## src/rtl/instr_enc_pkg.sv

```systemverilog
// Shared types for the instruction encoder/loader: symbolic ops, RV32I field constants,
// loader error codes and loader states.
package instr_enc_pkg;

   typedef enum logic [3:0] {
      OP_ADD  = 4'd0,
      OP_SUB  = 4'd1,
      OP_AND  = 4'd2,
      OP_OR   = 4'd3,
      OP_SLT  = 4'd4,
      OP_ADDI = 4'd5,
      OP_ANDI = 4'd6,
      OP_ORI  = 4'd7,
      OP_SLTI = 4'd8,
      OP_LW   = 4'd9,
      OP_SW   = 4'd10,
      OP_BEQ  = 4'd11,
      OP_JAL  = 4'd12
   } instr_op_e;

   localparam logic [6:0] OPC_R    = 7'b0110011;
   localparam logic [6:0] OPC_I    = 7'b0010011;
   localparam logic [6:0] OPC_LW   = 7'b0000011;
   localparam logic [6:0] OPC_SW   = 7'b0100011;
   localparam logic [6:0] OPC_BEQ  = 7'b1100011;
   localparam logic [6:0] OPC_JAL  = 7'b1101111;

   localparam logic [2:0] F3_ADD   = 3'b000;
   localparam logic [2:0] F3_SLT   = 3'b010;
   localparam logic [2:0] F3_OR    = 3'b110;
   localparam logic [2:0] F3_AND   = 3'b111;
   localparam logic [2:0] F3_WORD  = 3'b010;
   localparam logic [2:0] F3_BEQ   = 3'b000;

   localparam logic [6:0] F7_BASE  = 7'b0000000;
   localparam logic [6:0] F7_SUB   = 7'b0100000;

   typedef enum logic [1:0] {
      ERR_NONE = 2'b00,
      ERR_OP   = 2'b01,
      ERR_IMM  = 2'b10,
      ERR_OVF  = 2'b11
   } err_code_e;

   typedef enum logic [1:0] {
      S_IDLE,
      S_LOAD,
      S_DONE,
      S_ERROR
   } state_e;

endpackage

```

## src/rtl/rv_instr_encoder.sv

```systemverilog
// Combinational symbolic-instruction to RV32I word encoder with immediate range checks.
// Zero latency; no handshake, the loader decides when the result is consumed.
module rv_instr_encoder
   import instr_enc_pkg::*;
(
   input  logic [3:0]  i_Op,
   input  logic [4:0]  i_Rd,
   input  logic [4:0]  i_Rs1,
   input  logic [4:0]  i_Rs2,
   input  logic [31:0] i_Imm,
   output logic [31:0] o_Word,
   output logic        o_Legal,
   output err_code_e   o_ErrCode
);

   logic signed [31:0] w_Imm;
   logic               w_Fit12;
   logic               w_FitBeq;
   logic               w_FitJal;

   assign w_Imm    = $signed(i_Imm);
   assign w_Fit12  = (w_Imm >= -32'sd2048) && (w_Imm <= 32'sd2047);
   // Branch/jump offsets are in bytes but must be halfword aligned.
   assign w_FitBeq = (w_Imm >= -32'sd4096) && (w_Imm <= 32'sd4094) && !i_Imm[0];
   assign w_FitJal = (w_Imm >= -32'sd1048576) && (w_Imm <= 32'sd1048574) && !i_Imm[0];

   always_comb begin
      o_Word    = 32'h0;
      o_Legal   = 1'b1;
      o_ErrCode = ERR_NONE;
      case (i_Op)
         OP_ADD:  o_Word = {F7_BASE, i_Rs2, i_Rs1, F3_ADD, i_Rd, OPC_R};
         OP_SUB:  o_Word = {F7_SUB,  i_Rs2, i_Rs1, F3_ADD, i_Rd, OPC_R};
         OP_AND:  o_Word = {F7_BASE, i_Rs2, i_Rs1, F3_AND, i_Rd, OPC_R};
         OP_OR:   o_Word = {F7_BASE, i_Rs2, i_Rs1, F3_OR,  i_Rd, OPC_R};
         OP_SLT:  o_Word = {F7_BASE, i_Rs2, i_Rs1, F3_SLT, i_Rd, OPC_R};
         OP_ADDI: o_Word = {i_Imm[11:0], i_Rs1, F3_ADD, i_Rd, OPC_I};
         OP_ANDI: o_Word = {i_Imm[11:0], i_Rs1, F3_AND, i_Rd, OPC_I};
         OP_ORI:  o_Word = {i_Imm[11:0], i_Rs1, F3_OR,  i_Rd, OPC_I};
         OP_SLTI: o_Word = {i_Imm[11:0], i_Rs1, F3_SLT, i_Rd, OPC_I};
         OP_LW:   o_Word = {i_Imm[11:0], i_Rs1, F3_WORD, i_Rd, OPC_LW};
         OP_SW:   o_Word = {i_Imm[11:5], i_Rs2, i_Rs1, F3_WORD, i_Imm[4:0], OPC_SW};
         OP_BEQ:  o_Word = {i_Imm[12], i_Imm[10:5], i_Rs2, i_Rs1, F3_BEQ,
                            i_Imm[4:1], i_Imm[11], OPC_BEQ};
         OP_JAL:  o_Word = {i_Imm[20], i_Imm[10:1], i_Imm[11], i_Imm[19:12], i_Rd, OPC_JAL};
         default: begin
            o_Legal   = 1'b0;
            o_ErrCode = ERR_OP;
         end
      endcase

      if (o_Legal) begin
         if (((i_Op >= OP_ADDI) && (i_Op <= OP_SW) && !w_Fit12) ||
             ((i_Op == OP_BEQ) && !w_FitBeq) ||
             ((i_Op == OP_JAL) && !w_FitJal)) begin
            o_Word    = 32'h0;
            o_Legal   = 1'b0;
            o_ErrCode = ERR_IMM;
         end
      end
   end

endmodule

```

## src/rtl/instr_encode_loader.sv

```systemverilog
// Program loader: encodes one instruction per accepted handshake and writes it one cycle later.
// o_Ready drops outside LOAD and once memory is full; the core is held in reset until DONE.
module instr_encode_loader
   import instr_enc_pkg::*;
#(
   parameter int          DEPTH     = 64,
   parameter logic [31:0] BASE_ADDR = 32'h0
)
(
   input  logic        i_Clk,
   input  logic        i_Reset_n,
   input  logic        i_Start,
   input  logic        i_Valid,
   output logic        o_Ready,
   input  logic [3:0]  i_Op,
   input  logic [4:0]  i_Rd,
   input  logic [4:0]  i_Rs1,
   input  logic [4:0]  i_Rs2,
   input  logic [31:0] i_Imm,
   input  logic        i_Last,
   output logic        o_IMemWE,
   output logic [31:0] o_IMemAddr,
   output logic [31:0] o_IMemWData,
   output logic        o_CoreReset_n,
   output logic        o_Done,
   output logic        o_Error,
   output logic [1:0]  o_ErrCode
);

   localparam int CW = $clog2(DEPTH) + 1;

   state_e        r_State;
   state_e        w_NextState;
   logic [CW-1:0] r_Count;
   logic          r_WE;
   logic [31:0]   r_Addr;
   logic [31:0]   r_WData;
   logic          r_Done;
   logic          r_Error;
   err_code_e     r_ErrCode;

   logic [31:0]   w_Word;
   logic          w_Legal;
   err_code_e     w_EncErr;
   logic          w_Xfer;
   logic          w_Full;

   rv_instr_encoder u_encoder (
      .i_Op      (i_Op),
      .i_Rd      (i_Rd),
      .i_Rs1     (i_Rs1),
      .i_Rs2     (i_Rs2),
      .i_Imm     (i_Imm),
      .o_Word    (w_Word),
      .o_Legal   (w_Legal),
      .o_ErrCode (w_EncErr)
   );

   assign o_Ready = (r_State == S_LOAD) && (r_Count < CW'(DEPTH));
   assign w_Xfer  = i_Valid & o_Ready;
   // The word being accepted now occupies the last memory slot.
   assign w_Full  = (r_Count == CW'(DEPTH - 1));

   always_ff @(posedge i_Clk) begin
      if (!i_Reset_n) r_State <= S_IDLE;
      else            r_State <= w_NextState;
   end

   always_comb begin
      w_NextState = r_State;
      case (r_State)
         S_LOAD: begin
            if (w_Xfer) begin
               if (!w_Legal)    w_NextState = S_ERROR;
               else if (i_Last) w_NextState = S_DONE;
               else if (w_Full) w_NextState = S_ERROR;
            end
         end
         default: if (i_Start) w_NextState = S_LOAD;
      endcase
   end

   always_ff @(posedge i_Clk) begin
      if (!i_Reset_n) begin
         r_Count   <= '0;
         r_WE      <= 1'b0;
         r_Addr    <= BASE_ADDR;
         r_WData   <= 32'h0;
         r_Done    <= 1'b0;
         r_Error   <= 1'b0;
         r_ErrCode <= ERR_NONE;
      end else begin
         r_WE   <= 1'b0;
         // Done lags DONE entry by a cycle so the final write lands before the core runs.
         r_Done <= (r_State == S_DONE) && (w_NextState == S_DONE);
         if ((r_State != S_LOAD) && i_Start) begin
            r_Count   <= '0;
            r_Error   <= 1'b0;
            r_ErrCode <= ERR_NONE;
         end else if (w_Xfer) begin
            if (w_Legal) begin
               r_WE    <= 1'b1;
               r_Addr  <= BASE_ADDR + (32'(r_Count) << 2);
               r_WData <= w_Word;
               r_Count <= r_Count + 1'b1;
               if (!i_Last && w_Full) begin
                  r_Error   <= 1'b1;
                  r_ErrCode <= ERR_OVF;
               end
            end else begin
               r_Error   <= 1'b1;
               r_ErrCode <= w_EncErr;
            end
         end
      end
   end

   assign o_IMemWE      = r_WE;
   assign o_IMemAddr    = r_Addr;
   assign o_IMemWData   = r_WData;
   assign o_Done        = r_Done;
   assign o_CoreReset_n = r_Done;
   assign o_Error       = r_Error;
   assign o_ErrCode     = r_ErrCode;

endmodule

```

## config.mk

```make
export PLATFORM = ihp-sg13g2
export DESIGN_NAME = instr_encode_loader
export DESIGN_NICKNAME = d
export VERILOG_FILES = /design/src/rtl/instr_enc_pkg.sv /design/src/rtl/rv_instr_encoder.sv /design/src/rtl/instr_encode_loader.sv
export SDC_FILE = /design/constraint.sdc
export NUM_CORES = 1
export LEC_CHECK = 0
export ABC_CLOCK_PERIOD_IN_PS = 2000
export BUFFER_PORTS_ARGS = -buffer_cell sg13g2_buf_2
export CORE_ASPECT_RATIO = 0.7
export CORE_UTILIZATION = 25
export DETAILED_ROUTE_END_ITERATION = 8
export GPL_ROUTABILITY_DRIVEN = 0
export PLACE_DENSITY_LB_ADDON = 0.1
export SETUP_SLACK_MARGIN = 0.3
export SLEW_MARGIN = 20
export SYNTH_ARGS = -nofsm -noshare
export SYNTH_HDL_FRONTEND = slang
export SYNTH_HIERARCHICAL = 1
export SYNTH_SLANG_ARGS = --single-unit
```

## constraint.sdc

```tcl
create_clock -name i_Clk -period 2 [get_ports i_Clk]
set_input_delay 0.6 -clock i_Clk [delete_from_list [all_inputs] [get_ports i_Clk]]
set_output_delay 0.6 -clock i_Clk [all_outputs]
set_load 0.02 [all_outputs]
```

; Yosys cells after proc, flatten, opt, wreduce, memory -nomap -nowiden
; Cells that the tools add are included.
[word_totals]
ff_bits = 53
out_inout_bits = 71
word_cells = 87
[op_classes]
n_reduce_logical = 27
n_addsub = 1
n_mux = 20
eq_ne = 18
bitwise = 4
order_cmp = 9
[op_table]
columns = operator, n
row1 = case mux 32 bit (13 select lines), 1
row2 = two-way mux 32 bit, 2
row3 = >= comparator 32 x 12 -> 1 bit (second input constant), 1
row4 = >= comparator 32 x 13 -> 1 bit (second input constant), 1
row5 = >= comparator 32 x 21 -> 1 bit (second input constant), 1
row6 = less-or-equal comparator 32 x 12 -> 1 bit (second input constant), 1
row7 = less-or-equal comparator 32 x 13 -> 1 bit (second input constant), 1
row8 = less-or-equal comparator 32 x 21 -> 1 bit (second input constant), 1
row9 = == test 4 bit (second input constant), 5
row10 = two-way mux 2 bit, 10
row11 = == test 4 x 3 -> 1 bit (second input constant), 4
row12 = logical AND 1 bit, 13
row13 = OR reduction 13 bit, 1
row14 = == test 4 x 2 -> 1 bit (second input constant), 2
row15 = adder 7 x 1 -> 7 bit (second input constant), 1
row16 = == test 7 x 6 -> 1 bit (second input constant), 1
row17 = < comparator 7 bit (second input constant), 1
row18 = two-way mux 1 bit, 7
row19 = zero test 1 bit, 5
row20 = == test 2 bit (second input constant), 2
row21 = == test 4 x 1 -> 1 bit (second input constant), 1
row22 = >= comparator 4 x 3 -> 1 bit (second input constant), 1
row23 = less-or-equal comparator 4 bit (second input constant), 1
row24 = zero test 4 bit, 1
row25 = 9 further kinds, 14

; Logic depth before layout (Yosys ltp)
; Gate-level depths: netlist of run 1.
[logic_depth]
depth_word = 14
ltp_mapped = 14

; By module
; Netlist of run 1, hierarchy kept.
[modules_own_cells]
columns = module, area_each_um2, seq_area_each_um2, cells_each, n_inst
row1 = instr_encode_loader, 4550.5, 2596.4, 266, 1
row2 = rv_instr_encoder, 1423.5, 0.0, 134, 1

; Worst setup path before layout of run 1
; Ideal clock, no wire load.
[synth_timing]
path_type = input-to-reg
from = input i_Imm[22]
to = register r_Addr[2], in the netlist o_IMemAddr[2]
n_path_buf = 4
required_ns = 1.874
arrival_ns = 2.045
stages = 13
setup_slack_ns = -0.171
path_cell_list = or4_1 -> nor4_2 -> a221oi_1 -> or3_1 -> buf_8 -> buf_16 -> nor2_2 -> inv_1 -> nor3_2 -> buf_8 -> buf_8 -> nand2b_1 -> a21oi_1
[synth_via]
elab_chain_len = 10
elab_cells_between_ends = 22
cone_classes = order compare (6) / mux (2) / reduce/logical (14)
[synth_rtl]
columns = element, line
row1 = "start, declared", instr_encode_loader.sv:19  ; input logic [31:0] i_Imm,
row2 = >= comparator 32 x 13 -> 1 bit or less-or-equal comparator 32 x 13 -> 1 bit (tied branches), rv_instr_encoder.sv:24  ; assign w_FitBeq = (w_Imm >= -32'sd4096) && (w_Imm <= 32'sd4094) && !i_Imm[0];
row3 = logical AND 1 bit (2 in a row), rv_instr_encoder.sv:24
row4 = zero test 1 bit, rv_instr_encoder.sv:54  ; ((i_Op == OP_BEQ) && !w_FitBeq) ||
row5 = logical AND 1 bit, rv_instr_encoder.sv:54
row6 = logical OR 1 bit, rv_instr_encoder.sv:53  ; if (((i_Op >= OP_ADDI) && (i_Op <= OP_SW) && !w_Fit12) ||
row7 = logical OR 1 bit (*), rv_instr_encoder.sv:54
row8 = two-way mux 1 bit (*), rv_instr_encoder.sv:53
row9 = two-way mux 1 bit (*), rv_instr_encoder.sv:52  ; if (o_Legal) begin
row10 = net w_Legal, instr_encode_loader.sv:43  ; logic w_Legal;
row11 = AND reduction 3 bit (no source line) (*), -
row12 = "end signal, assigned", instr_encode_loader.sv:103  ; r_Addr <= BASE_ADDR + (32'(r_Count) << 2);
row13 = "end, declared", instr_encode_loader.sv:36  ; logic [31:0] r_Addr;
; The timed path passes the listed nets; every way through them passes the cells marked *.
; A chain may end at the register's enable or synchronous reset.

; Final worst setup path of run 1
[layout_timing]
from = input i_Imm[26]
to = register r_WData[30], in the netlist o_IMemWData[30]
[layout_via]
elab_chain_len = 10
elab_cells_between_ends = 24
cone_classes = order compare (6) / mux (4) / reduce/logical (14)
[layout_rtl]
columns = element, line
row1 = >= comparator 32 x 13 -> 1 bit or less-or-equal comparator 32 x 13 -> 1 bit (tied branches), rv_instr_encoder.sv:24
row2 = logical AND 1 bit (2 in a row), rv_instr_encoder.sv:24
row3 = zero test 1 bit, rv_instr_encoder.sv:54
row4 = logical AND 1 bit, rv_instr_encoder.sv:54
row5 = logical OR 1 bit, rv_instr_encoder.sv:53
row6 = logical OR 1 bit (*), rv_instr_encoder.sv:54
row7 = two-way mux 1 bit (*), rv_instr_encoder.sv:53
row8 = two-way mux 1 bit (*), rv_instr_encoder.sv:52
row9 = net w_Legal, instr_encode_loader.sv:43
row10 = AND reduction 3 bit (no source line) (*), -
row11 = "end signal, assigned", instr_encode_loader.sv:104  ; r_WData <= w_Word;
row12 = "end, declared", instr_encode_loader.sv:37  ; logic [31:0] r_WData;
; Marks and branches as above.

==> results of run 1 <==
==> metal layers <==
layer | GRT usage | up-vias | routed length (um)
Metal5 | 0 | - | 0
Metal3 | 0.100 | 24 | 7280
Metal1 | - | 1744 | -
Metal4 | 0 | 0 | 122
Metal2 | 0.141 | 1396 | 8600
==> final cells by class <==
| cell class | instances | area (sq um) |
|---|---|---|
| Fill cell | 1526 | 14300 |
| Multi-Input combinational cell | 271 | 2900 |
| Sequential cell | 53 | 2600 |
| Timing Repair Buffer | 191 | 2290 |
| Tie cell | 78 | 566 |
| Clock buffer | 9 | 212 |
| Inverter | 22 | 122 |
| Clock inverter | 3 | 16.3 |
==> power by group through the flow <==
| stage | combinational, uW | clock (uW) | sequential, uW |
|---|---|---|---|
| 6_report | 381 | 619 | 1460 |
| 5_1_grt | 418 | 677 | 1460 |
| 4_1_cts | 347 | 644 | 1460 |
| 3_3_place_gp | 293 | 0 | 1480 |
| 3_5_place_dp | 294 | 0 | 1480 |
| 2_1_floorplan | 211 | 0 | 1480 |
==> worst max-delay path by stage <==
stage          slack, ns         endpoint  cells after the start
4_1_cts            -0.01   o_IMemWData[7]                     13
3_5_place_dp       -0.29  o_IMemWData[10]                     13
6_report           -0.02  o_IMemWData[30]                     14
5_1_grt            -0.11  o_IMemWData[27]                     16
2_1_floorplan      -0.12       r_Count[2]                     11
3_3_place_gp       -0.19  o_IMemWData[28]                     12
==> worst reg2reg max path, delay by kind of cell (launching register included) <==
family / cells / stage delay, ns
buf+inv: 5 / 0.49
compound gates: 1 / 0.06
flops: 1 / 0.21
simple gates: 3 / 0.41
==> cells in the final DEF, fill, tap and decap left out, types with 2 or more instances in the layout <==
master           netlist  final
sg13g2_a21o_1          2      2
sg13g2_tielo           1     25
sg13g2_dfrbpq_1       53     53
sg13g2_buf_4           0      3
sg13g2_nand3_1         3      3
sg13g2_buf_16          2     12
sg13g2_nor2_2         16     16
sg13g2_a221oi_1        5      5
sg13g2_nand2b_1       41     41
sg13g2_nor2b_1         2      2
sg13g2_buf_8          11     23
sg13g2_or4_1           5      5
sg13g2_a22oi_1        20     20
sg13g2_inv_1          22     24
sg13g2_buf_1          38     55
sg13g2_buf_2           1    107
sg13g2_xnor2_1         7      7
sg13g2_nor4_2          2      7
sg13g2_a21oi_1        51     30
sg13g2_nor3_1         10      8
sg13g2_nand2b_2        2      2
sg13g2_nor2b_2         4      4
sg13g2_o21ai_1         7      7
sg13g2_nand2_1        42     12
sg13g2_nor4_1          7      2
sg13g2_nand4_1         6      6
sg13g2_or2_1           3      3
sg13g2_nor3_2          3      5
sg13g2_and2_1          3      3
sg13g2_nand2_2         1     31
sg13g2_tiehi           1     53
sg13g2_nor2_1         27     27
sg13g2_a21oi_2         0     21
==> repair_timing <==
| action | 4_1_cts | 5_1_grt |
|---|---|---|
| gates resized for setup | 71 | 41 |
| endpoints found under the hold margin | 0 | 0 |
| setup endpoints to repair | 52 | 52 |
| pin swaps | 29 | 28 |
| setup buffers | 16 | 3 |
==> metrics by stage <==
stage	hold WS (ns)	setup TNS, ns
after global placement	0.269	-6.36
after floorplan	0.266	-5.27
after CTS	0.279	-0.0484
after detailed placement	0.269	-8.75
after global routing	0.297	-2.47
final	0.274	-0.0679
==> registers in the layout, summed over array words and instances (netlist names) <==
| signal | flops |
|---|---|
| o_CoreReset_n | 1 |
| o_ErrCode | 2 |
| o_Error | 1 |
| o_IMemAddr | 7 |
| o_IMemWData | 32 |
| o_IMemWE | 1 |
| r_Count | 7 |
| r_State | 2 |
==> cell families after synthesis <==
kind of cell,Yosys count,synth area share
muxes,1,0.00304
xor gates and xnor gates,7,0.0170
buffers and inverters,74,0.126
other,2,0.00243
DFF,53,0.435
AOI/OAI and AO/OA,85,0.141
and+or+nand+nor,178,0.276
==> results by group, run 1 <==
Worst setup path
  • Critical path type: in -> reg
  • Longest individual stage delay on the worst path: 0.22 ns
  • Capture instance of the worst register-to-register path: o_IMemWData[30]
  • Slowest-stage cell, CP: sg13g2_or4_1
  • Logic depth of the worst register-to-register path: 9
  • Required arrival time at the worst endpoint: 2.06 ns
  • Register-to-register path setup slack: 0.71 ns
  • Startpoint of the worst-slack reg-to-reg timing path: r_State[1]
  • Number of buffers and inverters on the critical path: 6
  • Most numerous cell on the critical path: sg13g2_buf_1
  • Category of the worst setup path capture point: flop
  • Cell chain of the critical path: buf_2, or4_1, nor4_2, a221oi_1, or3_1, nor2_2, inv_2, nor3_2, buf_1, buf_1, buf_1, buf_2, nand2b_1, a21oi_2
  • Family of cells with the greatest summed delay on the critical path: simple AND/OR/NAND/NOR gates
  • Crit path DAT: 2.08 ns
  • Max Fanout on Critical Path: 4
  • CP startpoint: i_Imm[26]
  • Startpoint types: input port

Timing
  • Achievable frequency: 495 MHz
  • Clock skew: 0.00491 ns
  • Final hold viol count: 0
  • Setup repair after global routing missed its margin: yes
  • Count of final max-slew check failures: 0
  • Headroom to the max-slew limit: 0.913
  • Pins over their fanout limit: 0
  • Transition time at the pin with the least slew margin: 0.217 ns
  • Worst setup margin: -0.0217 ns
  • Share of the clock period used by the worst path after layout: 1.01
  • Final critical delay including setup and external delays: 2.02 ns
  • Number of setup violations in the final report: 10

Yosys
  • Cell count after synthesis: 400
  • Most area-hungry cell type in the Yosys netlist: sg13g2_dfrbpq_1
  • Largest cells by area after synthesis: sg13g2_dfrbpq_1, sg13g2_a21oi_1, sg13g2_nand2b_1
  • Dominant synthesized flop cell: sg13g2_dfrbpq_1
  • Leading post-synthesis cells by instance count: sg13g2_dfrbpq_1, sg13g2_a21oi_1, sg13g2_nand2_1
  • Library cell with the highest instance count after synthesis: sg13g2_dfrbpq_1
  • Synthesized flop and latch total: 53
  • Share of Yosys cell area claimed by the top area cell type: 0.435
  • Number of distinct library cells after synthesis: 33
  • Sequential cell area fraction in the yosys report: 0.435
  • Post-synthesis cell area: 5970 sq um
  • Syn. warnings: 4
  • Post-Syn Area per Cell: 14.9 sq um

Route
  • DRC: 0
  • First-pass DRT Iterations: 5
  • Vias post-DR: 3164
  • Number of violations reported at the end of detailed-routing iteration 0: 121
  • DRT Wirelength: 16.0 mm
  • Drt wl/cell: 25.5 um
  • Remaining number of nets flagged by the antenna check after routing: 0
  • Via density: 5.05

CTS
  • CTS sink cnt: 53
  • Clock buffer count from CTS: 9
  • Number of levels the H-tree was split into: 3
  • TritonCTS clock tree: built
  • Clock-pin slew on the worst setup and hold paths: 0.03 ns
  • Number of buffers on the longest clock path: 2
  • Count of hold-fix buffers inserted at cts: 0
  • Root buffer selected by CTS: sg13g2_buf_8
  • Clock network latency to the later pin of the worst-skew pair: 0.18 ns

Outcome
  • Result of the run: finished, violations left
  • Violated checks: setup timing

Pwr
  • Share of power burned in registers: 0.594
  • Worst vdd ir: 5.69 mV
  • Gate power share: 0.155
  • Power density of the placed cells: 283 nW/um^2
  • Internal portion of total power: 1970 uW
  • Switching part of the total: 0.198
  • Leak pwr: 0.939 uW
  • Final total power: 2460 uW
  • Switching power: 488 uW
  • Part of the total power dissipated in the clock network: 0.251

Die
  • Area inside the core boundary: 23000 sq um
  • Initial Util: 0.260
  • X dimension of the die: 220 um
  • Total number of tap cells: 0
  • Area of the die: 36100 sq um
  • Die Ht: 164 um
  • Number of top-level design ports: 127
  • Standard-cell row count: 33

Place
  • Instance count after placement with tap cells included: 596
  • Placed cell areas: 7430 sq um
  • Port Buffers: 101
  • Worst slack after detailed placement: -0.288 ns
  • HPWL after detailed placement: 13.2 mm

Finish
  • Share of the core filled with cells in the final layout: 0.378
  • Count of placed standard cells in the final layout, fillers left out: 627
  • Share of cells above drive strength 1: 0.370
  • # diodes: 0
  • Final layout net count: 682
  • Area grow syn2layout: 45.6%
  • Cell area after layout: 8700 sq um

Global routing
  • Number of global-route vias before repair: 3500
  • Largest net degree at the start of global routing: 9
  • Wire length of the first global-routing pass: 24.0 mm
  • Total grt overflow: 0
  • Antenna violations before repair: 0
  • GRT Util Overall: 0.0590

Run
  • Max-cap check violation count: 0

Min path
  • Hold Crit Depth: 2
  • Worst Hold Class: reg -> reg
  • Capture endpoint of the worst hold path: o_IMemAddr[8]
  • Origin of the worst min-delay path: o_IMemAddr[8]
Power figures use the tool's default switching activity.
==> inputs of run 2 (changes only) <==
Settings changed: CELL_PAD_IN_SITES_DETAIL_PLACEMENT set to 0, CELL_PAD_IN_SITES_GLOBAL_PLACEMENT set to 2.
==> run 2 against run 1 <==
Compared with the run above: the run still ends with setup timing unresolved; first-iteration DRC count rose by 7.4%; clock-buffer cell count did not move; critical path depth up 1; via count decreased by 0.95%; power decreased by 0.53%; clock skew is 0.0017 ns lower; fmax down 0.40%; worst setup slack got worse by 0.0081 ns; register-to-register slack barely moved; cell area shrank 1.8%.
==> results by group, run 2 (synthesis results as in run 1) <==
Outcome
  • Result of the run: finished, violations left
  • Violated checks: setup timing

Worst setup path
  • Number of buffers and inverters on the critical path: 8 (+2)
  • Startpoint types: input port
  • Critical path type: in -> reg
  • Category of the worst setup path capture point: flop
  • Crit path DAT: 2.08 ns (about the same)
  • Max Fanout on Critical Path: 2 (-2)
  • Longest individual stage delay on the worst path: 0.22 ns (about the same)
  • Slowest-stage cell, CP: sg13g2_or4_1
  • Most numerous cell on the critical path: sg13g2_buf_1
  • Cell chain of the critical path: buf_16, or4_1, nor4_2, a221oi_1, buf_1, buf_1, buf_1, buf_1, buf_1, buf_1, buf_1, or2_1, nor3_2, nand2_1, a21oi_1
  • Required arrival time at the worst endpoint: 2.05 ns (about the same)
  • Family of cells with the greatest summed delay on the critical path: simple AND/OR/NAND/NOR gates

Run
  • Max-cap check violation count: 0 (unchanged)

CTS
  • Count of hold-fix buffers inserted at cts: 0 (unchanged)
  • CTS sink cnt: 53 (unchanged)
  • TritonCTS clock tree: built
  • Clock buffer count from CTS: 9 (unchanged)
  • Number of buffers on the longest clock path: 2 (unchanged)
  • Clock-pin slew on the worst setup and hold paths: 0.03 ns (about the same)
  • Number of levels the H-tree was split into: 3 (unchanged)
  • Root buffer selected by CTS: sg13g2_buf_8
  • Clock network latency to the later pin of the worst-skew pair: 0.18 ns (about the same)

Die
  • Area of the die: 36100 sq um (unchanged)
  • Die Ht: 164 um (unchanged)
  • Area inside the core boundary: 23000 sq um (unchanged)
  • Initial Util: 0.260 (unchanged)
  • Total number of tap cells: 0 (unchanged)
  • X dimension of the die: 220 um (unchanged)
  • Standard-cell row count: 33 (unchanged)
  • Number of top-level design ports: 127 (unchanged)

Timing
  • Worst setup margin: -0.0298 ns (-0.00808 ns)
  • Worst slack on hold paths: 0.273 ns (-0.000396 ns)
  • Pins over their fanout limit: 0 (unchanged)
  • Final hold viol count: 0 (unchanged)
  • Headroom to the max-slew limit: 0.898 (-0.0158)
  • Share of the clock period used by the worst path after layout: 1.01 (+0.00404)
  • Number of setup violations in the final report: 19 (+9)
  • Setup repair after global routing missed its margin: yes
  • Transition time at the pin with the least slew margin: 0.257 ns (+0.0397 ns)
  • Clock skew: 0.00325 ns (-0.00166 ns)
  • Achievable frequency: 493 MHz (-0.40%)
  • Count of final max-slew check failures: 0 (unchanged)
  • Final critical delay including setup and external delays: 2.03 ns (+0.00808 ns)

Global routing
  • GRT Util Overall: 0.0590 (about the same)
  • Antenna violations before repair: 0 (unchanged)
  • Largest net degree at the start of global routing: 9 (unchanged)
  • Number of global-route vias before repair: 3506 (+0.17%)
  • Total grt overflow: 0 (unchanged)
  • Wire length of the first global-routing pass: 23.7 mm (-1.3%)

Pwr
  • Power density of the placed cells: 287 nW/um^2 (+1.3%)
  • Internal portion of total power: 1960 uW (-0.44%)
  • Switching part of the total: 0.197 (-0.000749)
  • Switching power: 483 uW (-0.91%)
  • Worst vdd ir: 3.83 mV (-33%)
  • Part of the total power dissipated in the clock network: 0.249 (-0.002)
  • Share of power burned in registers: 0.597 (+0.003)
  • Leak pwr: 0.946 uW (+0.82%)
  • Gate power share: 0.154 (about the same)

Finish
  • Most frequent cells in the layout: sg13g2_buf_2, sg13g2_dfrbpq_1, sg13g2_tiehi
  • Share of cells above drive strength 1: 0.359 (-0.0107)
  • # diodes: 0 (unchanged)
  • Area grow syn2layout: 43.0%
  • Final layout net count: 670 (-1.8%)
  • Max reg flops: 32 (unchanged)
  • Commonest non-fill, non-tap cell in the layout: sg13g2_buf_2

Route
  • DRT Wirelength: 16.0 mm (about the same)
  • Number of violations reported at the end of detailed-routing iteration 0: 130 (+7.4%)
  • DRC: 0 (unchanged)
  • Vias post-DR: 3134 (-0.95%)
  • Via density: 5.10 (+0.98%)
  • Remaining number of nets flagged by the antenna check after routing: 0 (unchanged)
  • Drt wl/cell: 26.0 um (+2.0%)
  • First-pass DRT Iterations: 4 (-1)

Place
  • Worst slack after detailed placement: -0.189 ns (+0.0986 ns)
  • Port Buffers: 101 (unchanged)
  • HPWL after detailed placement: 13.2 mm (-0.27%)

Min path
  • Worst Hold Class: reg -> reg
-- run 2: cell count changes in the layout (fill, tap and decap cells not counted), sizes merged --
cell  before  now
buf      200  188
-- run 2: per-layer routing --
metal | wire (um) | GRT usage
Metal5 | 0 | 0
Metal4 | 108 | 0
Metal3 | 7800 | 0.107
Metal2 | 8110 | 0.131
-- run 2: area by class of cell --
type	instances	area, sq um
Clock buffer	9	212
Inverter	22	122
Timing Repair Buffer	179	2140
Fill cell	1533	14400
Sequential cell	53	2600
Clock inverter	3	16.3
Tie cell	78	566
Multi-Input combinational cell	271	2890
-- run 2: final timing paths --
kind,depth (start not counted),from,slack [ns],to
max,15,i_Imm[27],-0.03,o_IMemWData[27]
min,2,o_IMemAddr[8],0.27,o_IMemAddr[8]
min reg2reg,2,o_IMemAddr[8],0.27,o_IMemAddr[8]
max reg2reg,8,r_State[1],0.70,o_IMemWData[10]
-- run 2: repair_timing --
item	in CTS	in global routing
endpoints found under the setup margin	52	52
setup buffers	10	1
gates resized for setup	44	57
pin swaps	15	20
-- run 2: worst reg2reg max path: cells and delay by family (launching register included) --
family	cells	stage delay, ns
flip-flops	1	0.21
AO/OA/AOI/OAI	1	0.05
buffers and inverters	4	0.52
AND/OR/NAND/NOR	3	0.39
-- run 2: power by group through the flow --
stage                     Sequential, uW  Combinational, uW  Clock [uW]
after floorplan                     1480                211           0
after global placement              1480                298           0
after detailed placement            1480                297           0
after CTS                           1460                339         633
after global routing                1460                412         675
final                               1460                377         609
-- run 2: metrics by stage --
step           power (uW)  cells  area [sq um]   util  setup TNS [ns]
2_1_floorplan        1690    476          6580      -           -5.27
3_3_place_gp         1770    592          7400  0.322           -5.24
3_5_place_dp         1770    592          7400  0.322           -6.53
4_1_cts              2430    614          8120  0.353               0
5_1_grt              2550    615          8540  0.372           -3.39
6_report             2450    615          8540  0.372          -0.368
==> inputs of run 3 (changes only) <==
Settings changed: REMOVE_ABC_BUFFERS set to 1.
==> run 3 against run 2 <==
Compared with the run above: the flow still finishes with violations (setup timing); non-clock buffer count is 17 higher; largest power group unchanged; fmax shrank 2.3%; register-to-register slack worse by 0.03 ns; critical endpoint is now o_IMemWData[0]; via count rose by 1.8%; clock power up 2%; cell area is 4.1% higher; clock skew up 0.0036 ns; hold slack gained 0.014 ns; largest cell class unchanged; highest routed layer unchanged; worst setup slack worse by 0.048 ns; die area did not move; combinational power is 5.3% higher; core utilization grew 1.5 points.
==> results by group, run 3 (synthesis results as in run 1) <==
CTS
  • Number of buffers on the longest clock path: 2 (unchanged)
  • Clock network latency to the later pin of the worst-skew pair: 0.18 ns (about the same)
  • Count of hold-fix buffers inserted at cts: 0 (unchanged)
  • Number of levels the H-tree was split into: 3 (unchanged)
  • TritonCTS clock tree: built
  • CTS sink cnt: 53 (unchanged)
  • Clock-pin slew on the worst setup and hold paths: 0.03 ns (about the same)
  • Root buffer selected by CTS: sg13g2_buf_8
  • Clock buffer count from CTS: 9 (unchanged)

Timing
  • Worst setup margin: -0.0778 ns (-0.0480 ns)
  • Transition time at the pin with the least slew margin: 0.291 ns (+0.0342 ns)
  • Headroom to the max-slew limit: 0.884 (-0.0137)
  • Total negative slack for setup checks: -0.812 ns (-0.443 ns)
  • Final critical delay including setup and external delays: 2.08 ns (+0.0480 ns)
  • Worst slack on hold paths: 0.287 ns (+0.0141 ns)
  • Number of setup violations in the final report: 32 (+13)
  • Pins over their fanout limit: 0 (unchanged)
  • Achievable frequency: 481 MHz (-2.3%)
  • Setup repair after global routing missed its margin: yes
  • Share of the clock period used by the worst path after layout: 1.04 (+0.0240)
  • Clock skew: 0.00685 ns (+0.00360 ns)
  • Final hold viol count: 0 (unchanged)
  • Count of final max-slew check failures: 0 (unchanged)

Worst setup path
  • Number of buffers and inverters on the critical path: 6 (-2)
  • Capture instance of the worst register-to-register path: o_IMemWData[0]
  • Logic depth of the worst register-to-register path: 9 (+1)
  • Family of cells with the greatest summed delay on the critical path: simple AND/OR/NAND/NOR gates
  • Max Fanout on Critical Path: 4 (+2)
  • Crit path DAT: 2.13 ns (+0.05 ns)
  • Register-to-register path setup slack: 0.67 ns (-0.03 ns)
  • Cell chain of the critical path: buf_8, or4_1, nor4_2, a221oi_1, or3_1, nor2_2, inv_2, nor3_2, buf_2, buf_8, buf_8, buf_1, nand2_1, a21oi_1
  • Most numerous cell on the critical path: sg13g2_buf_8
  • Longest individual stage delay on the worst path: 0.22 ns (about the same)
  • Slowest-stage cell, CP: sg13g2_or4_1
  • Startpoint types: input port
  • Critical path type: in -> reg
  • Startpoint of the worst-slack reg-to-reg timing path: r_State[1]
  • Number of cells on the critical path: 14 (-1)
  • Required arrival time at the worst endpoint: 2.06 ns (about the same)
  • Category of the worst setup path capture point: flop

Route
  • Number of violations reported at the end of detailed-routing iteration 0: 156 (+20%)
  • Via density: 5.05 (-0.98%)
  • DRT Wirelength: 16.3 mm (+1.9%)
  • First-pass DRT Iterations: 4 (unchanged)
  • Vias post-DR: 3189 (+1.8%)
  • Drt wl/cell: 25.8 um (-0.85%)
  • DRC: 0 (unchanged)
  • Remaining number of nets flagged by the antenna check after routing: 0 (unchanged)

Place
  • HPWL after detailed placement: 13.1 mm (-0.66%)
  • Port Buffers: 101 (unchanged)
  • Instance count after placement with tap cells included: 601 (+1.5%)
  • Worst slack after detailed placement: -0.266 ns (-0.0771 ns)

Global routing
  • Wire length of the first global-routing pass: 24.1 mm (+1.6%)
  • GRT Util Overall: 0.0599 (+0.000868)
  • Largest net degree at the start of global routing: 9 (unchanged)
  • Number of global-route vias before repair: 3418 (-2.5%)
  • Antenna violations before repair: 0 (unchanged)
  • Total grt overflow: 0 (unchanged)

Pwr
  • Share of power burned in registers: 0.590 (-0.007)
  • Part of the total power dissipated in the clock network: 0.250 (about the same)
  • Power density of the placed cells: 279 nW/um^2 (-2.7%)
  • Gate power share: 0.160 (+0.006)
  • Switching power: 495 uW (+2.4%)
  • Internal portion of total power: 1980 uW (+0.94%)
  • Leak pwr: 0.932 uW (-1.5%)
  • Switching part of the total: 0.200 (+0.00231)
  • Worst vdd ir: 6.47 mV (+69%)

Finish
  • Max reg flops: 32 (unchanged)
  • Count of placed standard cells in the final layout, fillers left out: 632 (+2.8%)
  • Share of the core filled with cells in the final layout: 0.387 (+0.0151)
  • Final layout net count: 687 (+2.5%)
  • Multi-input logic area: 2940 sq um (+1.8%)
  • # diodes: 0 (unchanged)
  • Fill cells: 1505 (-1.8%)
  • Share of cells above drive strength 1: 0.375 (+0.0157)
  • Most frequent cells in the layout: sg13g2_buf_2, sg13g2_buf_1, sg13g2_dfrbpq_1, sg13g2_tiehi, sg13g2_nand2b_1
  • Commonest non-fill, non-tap cell in the layout: sg13g2_buf_2
  • Area used by sequential logic in the layout: 2600 sq um (unchanged)
  • Area grow syn2layout: 48.8%

Min path
  • Capture endpoint of the worst hold path: o_IMemAddr[8]
  • Origin of the worst min-delay path: o_IMemAddr[8]
  • Worst Hold Class: reg -> reg
  • Hold Crit Depth: 2 (unchanged)

Die
  • Area of the die: 36100 sq um (unchanged)
  • Total number of tap cells: 0 (unchanged)
  • Number of top-level design ports: 127 (unchanged)
  • Standard-cell row count: 33 (unchanged)
  • Die Ht: 164 um (unchanged)
  • X dimension of the die: 220 um (unchanged)
  • Area inside the core boundary: 23000 sq um (unchanged)
  • Initial Util: 0.260 (unchanged)

Run
  • Max-cap check violation count: 0 (unchanged)

Outcome
  • Violated checks: setup timing
  • Result of the run: finished, violations left
run 3: changes by cell type in the layout (fill, tap and decap cells not counted), sizes merged:
cell | previous run | this run
buf | 188 | 205
run 3: area by class of cell:
| type | count | area share |
|---|---|---|
| Tie cell | 78 | 0.0637 |
| Sequential cell | 53 | 0.292 |
| Clock buffer | 9 | 0.0239 |
| Inverter | 22 | 0.0137 |
| Clock inverter | 3 | 0.00184 |
| Multi-Input combinational cell | 271 | 0.331 |
| Timing Repair Buffer | 196 | 0.274 |
run 3: stage by stage:
step | area [sq um] | total power [uW]
finish | 8890 | 2480
CTS | 8500 | 2470
detailed placement | 7440 | 1770
global route | 8890 | 2580
global placement | 7440 | 1770
floorplan | 5890 | 1640
run 3: metal layers:
layer | global-route usage | vias up | routed length, um
Metal4 | 0 | 0 | 152
Metal1 | - | 1750 | -
Metal2 | 0.141 | 1407 | 8570
Metal5 | 0 | - | 0
Metal3 | 0.103 | 32 | 7590
run 3: worst max-delay path by stage:
stage,start,end
after floorplan,i_Imm[22],o_IMemAddr[2]
after global placement,i_Imm[22],r_Count[4]
after detailed placement,i_Imm[22],o_IMemWData[1]
after CTS,i_Imm[18],o_IMemWData[1]
after global routing,i_Imm[27],o_IMemWData[0]
final,i_Imm[21],o_IMemWData[0]
run 3: worst min-delay path: stages, from the launching register on:
cell             delay (ns)
sg13g2_dfrbpq_1        0.18
sg13g2_inv_1           0.04
sg13g2_nor3_2          0.04
run 3: power groups by stage:
stage	Clock, uW	Sequential, uW	Combinational [uW]
after floorplan	0	1480	154
after global placement	0	1480	298
after detailed placement	0	1480	298
after CTS	649	1460	362
after global routing	687	1460	433
final	620	1460	397
run 3: what timing repair did:
item / CTS / global route
setup endpoints to repair: 52 / 52
setup buffers: 15 / 4
pin swaps: 43 / 15
resized for setup: 85 / 44
